==> src/rtl/rob_flush_walker_pkg.sv <==
// Shared types and helpers for the ROB mispredict flush walker.
package rob_flush_walker_pkg;

  localparam int ROB_PTR_W = 7;
  localparam int ROB_DEPTH = 2 ** (ROB_PTR_W - 1);

  typedef logic [ROB_PTR_W-1:0] rob_ptr_t;

  typedef enum logic [1:0] {
    IDLE = 2'd0,
    WALK = 2'd1,
    DONE = 2'd2
  } walk_state_e;

  // Age of a pointer relative to the ROB head; the wrap bit makes this unambiguous.
  function automatic rob_ptr_t rob_age(input rob_ptr_t ptr, input rob_ptr_t head);
    return ptr - head;
  endfunction

endpackage

==> src/rtl/rob_flush_walker_kill_lanes.sv <==
// Combinational kill-lane generator: strobes and indices for the next n entries below walk_ptr.
module rob_kill_lanes
  import rob_flush_walker_pkg::*;
#(
  parameter int PTR_W  = ROB_PTR_W,
  parameter int WALK_W = 4
) (
  input  logic [PTR_W-1:0]            walk_ptr,
  input  logic [PTR_W-1:0]            remaining,
  output logic [WALK_W-1:0]           kill_en,
  output logic [WALK_W*(PTR_W-1)-1:0] kill_idx,
  output logic [PTR_W-1:0]            n
);

  localparam int IDX_W = PTR_W - 1;

  assign n = (remaining < PTR_W'(WALK_W)) ? remaining : PTR_W'(WALK_W);

  for (genvar k = 0; k < WALK_W; k++) begin : g_lane
    logic [PTR_W-1:0] lane_ptr;
    assign lane_ptr                 = walk_ptr - PTR_W'(k + 1);
    assign kill_en[k]               = (PTR_W'(k) < n);
    // Idle lanes drive index 0 so the bus is quiet outside the walk.
    assign kill_idx[k*IDX_W +: IDX_W] = kill_en[k] ? lane_ptr[IDX_W-1:0] : '0;
  end

endmodule

==> src/rtl/rob_flush_walker.sv <==
// Mispredict flush walker: squashes ROB entries younger than the branch, then restores the tail.
// Optional counters enabled by defining FLUSH_STATS_EN.
module rob_flush_walker
  import rob_flush_walker_pkg::*;
#(
  parameter int PTR_W  = ROB_PTR_W,
  parameter int WALK_W = 4
) (
  input  logic                        clk,
  input  logic                        rst_n,
  input  logic                        flush,
  input  logic [PTR_W-1:0]            flush_pos,
  input  logic [PTR_W-1:0]            rob_head,
  input  logic [PTR_W-1:0]            rob_tail,
  output logic [WALK_W-1:0]           kill_en,
  output logic [WALK_W*(PTR_W-1)-1:0] kill_idx,
  output logic                        tail_load,
  output logic [PTR_W-1:0]            new_tail,
  output logic                        stall_front,
  output logic                        flush_done,
  output logic                        busy
`ifdef FLUSH_STATS_EN
  ,
  output logic [15:0]                 stat_flushes,
  output logic [23:0]                 stat_squashed
`endif
);

  walk_state_e      state_q, state_d;
  logic [PTR_W-1:0] walk_ptr_q, target_q;
  logic [PTR_W-1:0] flush_tgt, remaining, lane_rem, n;
  logic             retarget;

  assign flush_tgt = flush_pos + PTR_W'(1);
  assign remaining = rob_age(walk_ptr_q, rob_head) - rob_age(target_q, rob_head);
  assign lane_rem  = (state_q == WALK) ? remaining : '0;

  // An older mispredict during the walk pulls the target back; younger ones are already covered.
  assign retarget  = (state_q == WALK) && flush &&
                     (rob_age(flush_tgt, rob_head) < rob_age(target_q, rob_head));

  rob_kill_lanes #(.PTR_W(PTR_W), .WALK_W(WALK_W)) u_lanes (
    .walk_ptr  (walk_ptr_q),
    .remaining (lane_rem),
    .kill_en   (kill_en),
    .kill_idx  (kill_idx),
    .n         (n)
  );

  always_comb begin
    state_d     = state_q;
    tail_load   = 1'b0;
    flush_done  = 1'b0;
    new_tail    = '0;
    busy        = (state_q != IDLE);
    stall_front = (state_q != IDLE) | flush;
    case (state_q)
      IDLE: if (flush) state_d = (rob_tail == flush_tgt) ? DONE : WALK;
      WALK: if (!retarget && (remaining == n)) state_d = DONE;
      DONE: begin
        tail_load  = 1'b1;
        flush_done = 1'b1;
        new_tail   = target_q;
        state_d    = IDLE;
      end
      default: state_d = IDLE;
    endcase
  end

  always_ff @(posedge clk or negedge rst_n) begin
    if (!rst_n) begin
      state_q    <= IDLE;
      walk_ptr_q <= '0;
      target_q   <= '0;
    end else begin
      state_q <= state_d;
      if (state_q == IDLE && flush) begin
        target_q   <= flush_tgt;
        walk_ptr_q <= rob_tail;
      end else if (state_q == WALK) begin
        walk_ptr_q <= walk_ptr_q - n;
        if (retarget) target_q <= flush_tgt;
      end
    end
  end

`ifdef FLUSH_STATS_EN
  function automatic logic [15:0] sat_inc16(input logic [15:0] v);
    return (&v) ? v : v + 16'd1;
  endfunction

  function automatic logic [23:0] sat_add24(input logic [23:0] v, input logic [23:0] d);
    logic [24:0] s;
    s = {1'b0, v} + {1'b0, d};
    return s[24] ? '1 : s[23:0];
  endfunction

  always_ff @(posedge clk or negedge rst_n) begin
    if (!rst_n) begin
      stat_flushes  <= '0;
      stat_squashed <= '0;
    end else begin
      if (flush_done) stat_flushes <= sat_inc16(stat_flushes);
      stat_squashed <= sat_add24(stat_squashed, 24'($countones(kill_en)));
    end
  end
`endif

endmodule
==> config.mk <==
export PLATFORM = asap7
export DESIGN_NAME = rob_flush_walker
export DESIGN_NICKNAME = d
export VERILOG_FILES = /design/src/rtl/rob_flush_walker_pkg.sv /design/src/rtl/rob_flush_walker_kill_lanes.sv /design/src/rtl/rob_flush_walker.sv
export SDC_FILE = /design/constraint.sdc
export NUM_CORES = 1
export LEC_CHECK = 0
export BUFFER_PORTS_ARGS = -buffer_cell BUFx2_ASAP7_75t_R
export CAP_MARGIN = 30
export CORE_MARGIN = 1.5
export CORE_UTILIZATION = 44
export CORNER = TC
export DETAILED_ROUTE_END_ITERATION = 6
export PLACE_DENSITY = 0.77
export SETUP_SLACK_MARGIN = 5.0
export SLEW_MARGIN = 10
export SYNTH_ARGS = -nofsm -noshare
export SYNTH_HDL_FRONTEND = slang
export SYNTH_SLANG_ARGS = --single-unit
==> constraint.sdc <==
# times in ps, capacitances in fF
create_clock -name clk -period 546 [get_ports clk]
set_clock_uncertainty 5 [all_clocks]
set_input_delay 27.3 -clock clk [delete_from_list [all_inputs] [get_ports clk]]
set_output_delay 27.3 -clock clk [all_outputs]
set_load 0.5 [all_outputs]
==> metrics.txt, run 1 <==
vias=3384; Worst Path Buf+Inv=3; die area=160.6 um^2; Initial Utilization=a little under half; crit start category=flop; synth top area cells=DFFASRHQNx1, XNOR2x2, OA21x2, AND3x1, AND2x2; syn avg cell area=0.1218 um^2; fmax=1693 MHz; drt pass-1 iters=2; Setup TNS=-1085 ps; Synth async-reset ratio=100.0%; share of cells above drive strength 1=52.51%; Main synth FF type=DFFASRHQNx1; CTS tree=done; Routed WL=959 um; later-pin clock latency in the skew report=46 ps; first-pass GRT wire length=1551 um; fin crit share=108.2%; WL M4=a little over 90 um; Max-slew headroom=a little over three fifths; most common cell in the netlist=XNOR2x2; Synth cell types=between 40 and 50; total gr overflow=0; Detail Route Antenna Nets=0; crit-path max FO=6; # nets final=between 400 and 500; final worst slack=-44.82 ps; I/O pins=63; DRC=0; Worst EP arrival=559 ps; hold_ws=8.897 ps; outcome=finished, violations left; total CTS buffers=3; critical path endpoint category=primary output; routability cong.=around 0.57; count of final max-slew check failures=0; Sink Count=16; hpwl dp=807.2 um; CTS root buf=BUFx2; Seq/Total Area, Yosys=14.73%; Area Growth Syn to Fin=24.40%; PortBufs=62; Clock Pin Slew Worst Setup and Hold Paths=~32 ps; Synth Register Bits=16; Post-Syn Area=~41 um^2; Warnings, synthesis=1; worst stage delay on the critical path=68 ps; placed cells=491; Top delay family on crit path=simple AND/OR/NAND/NOR gates; Die Height=roughly 13 um; Total Routing Usage GR=roughly 7%; Max-Cap Viols=0; slowest CP cell=DFFASRHQNx1; Synth Instances=between 300 and 400; Post-Layout Cell Count=around 510; DP Worst Slack=-23.27 ps; commonest cells in the netlist=XNOR2x2, INVx1, AND3x1; M2 wire length=333 um; unrepaired setup endpoints after global routing=yes; actual slew at the worst max-slew pin=117.9 ps; CP Data Required Time=514 ps; # rows=35; Final Hold Violating Endpoints=0; DR WL/cell=1.888 um; largest net degree at the start of global routing=17; failing checks=negative setup slack; Yosys top cell area share=between 10% and 20%; CP Class=flop to primary output; H-Tree Depth=1; post-synth top area cell=DFFASRHQNx1; # diodes=0; HP Class=primary input to asynchronous set/reset pin; vias in the first global route=3200; 1st-iter DRT viols=60; critical-path cell list=NAND2x1 -> FAx1 -> MAJx2 -> MAJx2 -> XNOR2x2 -> XNOR2x2 -> XNOR2x1 -> AO221x1 -> AND3x1 -> OR5x2 -> BUFx6f -> NAND2x2 -> BUFx6f -> NAND2x2 -> AND2x2 -> BUFx3; Die X-Extent=12.67 um; DR vias/cell=6.661; Bufs on Longest Clock Path=2; Tmin final=590.8 ps; WL M3=511 um; endpoints failing setup=35; area of the core=about 91 um^2
==> sequential cells by signal (all words and copies together) (netlist names) <==
signal and flops:
state_q 2, target_q 7, walk_ptr_q 7
==> area by class of cell <==
class                   instances  area, um^2
fillers                       491       39.61
repair buffers                103       9.113
inverters                      33       1.473
multi-input cells             266       31.43
clock buffers                   4      0.3937
flip-flops and latches         16       6.065
tie cells                      16      0.6998
well taps                      70       2.041
==> worst min-delay path, cell delays in order <==
cell   delay [ps]
BUFx2          13
BUFx2          16
BUFx2          42
==> metal layers <==
metal	GRT usage, %	part of all wire, %	up-vias
M7	0	0	-
M2	15.33	35	1813
M5	1.005	2.2	0
M4	2.028	9.7	32
M1	-	-	1315
M6	0	0	0
M3	15.97	53	224
==> per-stage QoR <==
stage / util, % / cell area [um^2]
3_5_place_dp: 53.72 / 48.80
4_1_cts: 55.86 / 50.74
5_1_grt: 56.39 / 51.22
6_report: 56.39 / 51.22
3_3_place_gp: 53.72 / 48.80
2_1_floorplan: - / 41.83
==> logic make-up after synthesis <==
logic type	synth area share, %
xor gates and xnor gates	17.60
buffers and inverters	8.817
and+or+nand+nor	27.97
adders and majority gates	5.878
AOI/OAI and AO/OA	24.89
DFF	14.73
other	0.1062
==> repair_timing <==
action,4_1_cts,5_1_grt
hold buffers,4,0
hold endpoints to repair,18,0
setup buffers,5,4
gates resized for setup,31,5
setup endpoints to repair,31,35
pin swaps,17,9
==> layout by cell type (no fill, tap or decap), types with 2 or more instances in the layout <==
cell and instances:
AOI21x1 14, OA21x2 23, AOI221x1 2, OAI22x1 2, NAND2x2 2, OR4x1 3
INVx2 2, BUFx2 48, XNOR2x2 36, XOR2x2 7, XNOR2x1 2, AO21x1 12
MAJx2 6, BUFx6f 13, INVx1 31, AND2x2 22, AO221x1 3, AO21x2 3
OA22x2 2, AO22x1 7, TIEHIx1 16, AND4x1 2, AND3x1 25, NOR3x1 3
OR3x1 14, OR2x2 5, OA211x2 6, DFFASRHQNx1 16, BUFx3 45, OAI21x1 7
FAx1 8, OR5x1 2, NAND2x1 14, AND2x4 7, NOR2x1 18, AOI211x1 4
==> worst paths after layout <==
kind                            cells past startpoint            end          from  slack, ps
worst max-delay path                               16   kill_idx[15]   target_q[0]        -45
worst min-delay path                                3  walk_ptr_q[6]         rst_n          9
worst max register to register                     17  walk_ptr_q[3]   target_q[0]        -24
worst min register to register                      1    target_q[6]   target_q[6]         63
max in group asynchronous                           3  walk_ptr_q[4]         rst_n        504
min in group clk                                    3    target_q[0]  flush_pos[0]         12
Power of run 1 is not shown: default switching activity piles up to over one toggle a cycle in this logic, so the estimate is an artifact.
==> run 2, diff against run 1 <==
--- a/config.mk
+++ b/config.mk
@@ -5,14 +5,16 @@
 export SDC_FILE = /design/constraint.sdc
 export NUM_CORES = 1
 export LEC_CHECK = 0
+export ABC_CLOCK_PERIOD_IN_PS = 546
 export BUFFER_PORTS_ARGS = -buffer_cell BUFx2_ASAP7_75t_R
 export CAP_MARGIN = 30
+export CORE_ASPECT_RATIO = 0.5
 export CORE_MARGIN = 1.5
 export CORE_UTILIZATION = 44
 export CORNER = TC
 export DETAILED_ROUTE_END_ITERATION = 6
 export PLACE_DENSITY = 0.77
-export SETUP_SLACK_MARGIN = 5.0
+export SETUP_SLACK_MARGIN = 40.0
 export SLEW_MARGIN = 10
 export SYNTH_ARGS = -nofsm -noshare
 export SYNTH_HDL_FRONTEND = slang
==> metrics.txt, run 2 (synthesized netlist as in run 1, its figures left out) <==
failing checks=negative setup slack; crit-path max FO=7 (+1); area of the core=88.53 um^2 (-2.5%); later-pin clock latency in the skew report=52 ps (+6 ps); CTS root buf=BUFx4; # nets final=470 (-0.21%); I/O pins=63 (unchanged); drt pass-1 iters=2 (unchanged); Bufs on Longest Clock Path=2 (unchanged); Sink Count=16 (unchanged); Die X-Extent=16.68 um (+32%); Area Growth Syn to Fin=23.76%; Clock Pin Slew Worst Setup and Hold Paths=22 ps (-11 ps); Die Height=9.840 um (-22%); Max-slew headroom=61.67% (-1.5 points); CTS tree=done; die area=164.1 um^2 (+2.2%); DRC=0 (unchanged); Total Routing Usage GR=7.090% (-0.072 points); most common cell after layout, fill and taps aside=BUFx3; Initial Utilization=46.51% (+1.2 points); crit start category=flop; DR WL/cell=2.004 um (+6.2%); hpwl dp=796.1 um (-1.4%); fmax=1673 MHz (-1.1%); DP Worst Slack=-15.15 ps (+8.116 ps); CP Class=flop to primary output; vias in the first global route=3169 (-0.97%); endpoints failing setup=33 (-5.7%); Cell Area, Placed=48.33 um^2 (-0.96%); design area=50.96 um^2 (-0.51%); Cells on Worst Hold Path=3; unrepaired setup endpoints after global routing=yes; Top Registers=target_q (7), walk_ptr_q (7), state_q (2); routability cong.=0.5619 (-1.4%); total CTS buffers=3 (unchanged); outcome=finished, violations left; critical path endpoint category=primary output; # rows=24 (-31%); H-Tree Depth=1 (unchanged); HP Class=primary input to flop; most frequent cells in the layout=BUFx3, BUFx2, XNOR2x2; Final Hold Violating Endpoints=0 (unchanged); share of cells above drive strength 1=52.86% (+0.35 points); 1st-iter DRT viols=61 (+1.7%); PortBufs=62 (unchanged); final worst slack=-51.58 ps (-6.766 ps); total gr overflow=0 (unchanged); CP Data Required Time=514 ps (about the same); count of final max-slew check failures=0 (unchanged); first-pass GRT wire length=1560 um (+0.58%); hold_ws=4.844 ps (-4.053 ps); Worst EP arrival=565 ps (+7 ps); # diodes=0 (unchanged); vias=3433 (+1.4%); actual slew at the worst max-slew pin=122.7 ps (+4.789 ps); Worst R2R Path Depth=18 (+1); fin crit share=109.4% (+1.2 points); DR vias/cell=7.078 (+6.3%); Routed WL=972 um (+1.4%); largest net degree at the start of global routing=17 (unchanged); Max-Cap Viols=0 (unchanged); Tmin final=597.6 ps (+6.766 ps); Detail Route Antenna Nets=0 (unchanged)
==> run 2: what timing repair did <==
item | CTS | global route
setup buffers | 5 | 1
setup endpoints to repair | 35 | 35
pin swaps | 13 | 6
endpoints found under the hold margin | 18 | 0
hold buffers | 4 | 0
resized for setup | 40 | 3
==> run 2: area by class of cell <==
type / instances / area [um^2]
fillers: 505 / 37.57
repair buffers: 102 / 9.302
flip-flops and latches: 16 / 6.065
clock buffers: 4 / 0.4811
inverters: 33 / 1.502
multi-input cells: 266 / 31.51
tie cells: 16 / 0.6998
well taps: 48 / 1.400
==> run 2: path summary, 6_finish.rpt <==
| check | from | end | slack, ps |
|---|---|---|---|
| worst max-delay path | target_q[0] | kill_idx[0] | -52 |
| max in group asynchronous | rst_n | target_q[4] | 508 |
| worst max register to register | target_q[0] | walk_ptr_q[3] | -35 |
| worst min-delay path | flush_pos[0] | target_q[0] | 5 |
| min in group asynchronous | rst_n | walk_ptr_q[2] | 7 |
| worst min register to register | target_q[6] | target_q[6] | 63 |
==> run 2: per-stage QoR <==
step / std cells / utilization, % / TNS, ps
3_3_place_gp: 471 / 54.59 / -23.53
3_5_place_dp: 471 / 54.59 / -102.1
5_1_grt: 485 / 57.56 / -1950
4_1_cts: 484 / 57.31 / -1314
2_1_floorplan: 353 / - / -131.0
6_report: 485 / 57.56 / -1379
==> run 2: worst max-delay path: stages (launching register included) <==
cell and delay, ps:
DFFASRHQNx1 65, NAND2x1 22, FAx1 26, MAJx2 37, MAJx2 29, XNOR2x2 32, XNOR2x2 43, XNOR2x1 30
AO221x1 39, AND3x1 22, OR5x2 54, BUFx6f 23, BUFx12f 17, OA21x2 34, AND2x4 26, BUFx6f 15
==> run 2: routing by layer <==
layer	GRT usage [%]	routed length [um]	share of wire, %	vias to the layer above
M1	-	-	-	1312
M3	14.38	464	48	241
M7	0	0	0	-
M4	1.628	108	11	42
M5	1.800	38	3.9	0
M2	16.34	360	37	1838
M6	0	0	0	0
Power of run 2 is left out for the same reason.
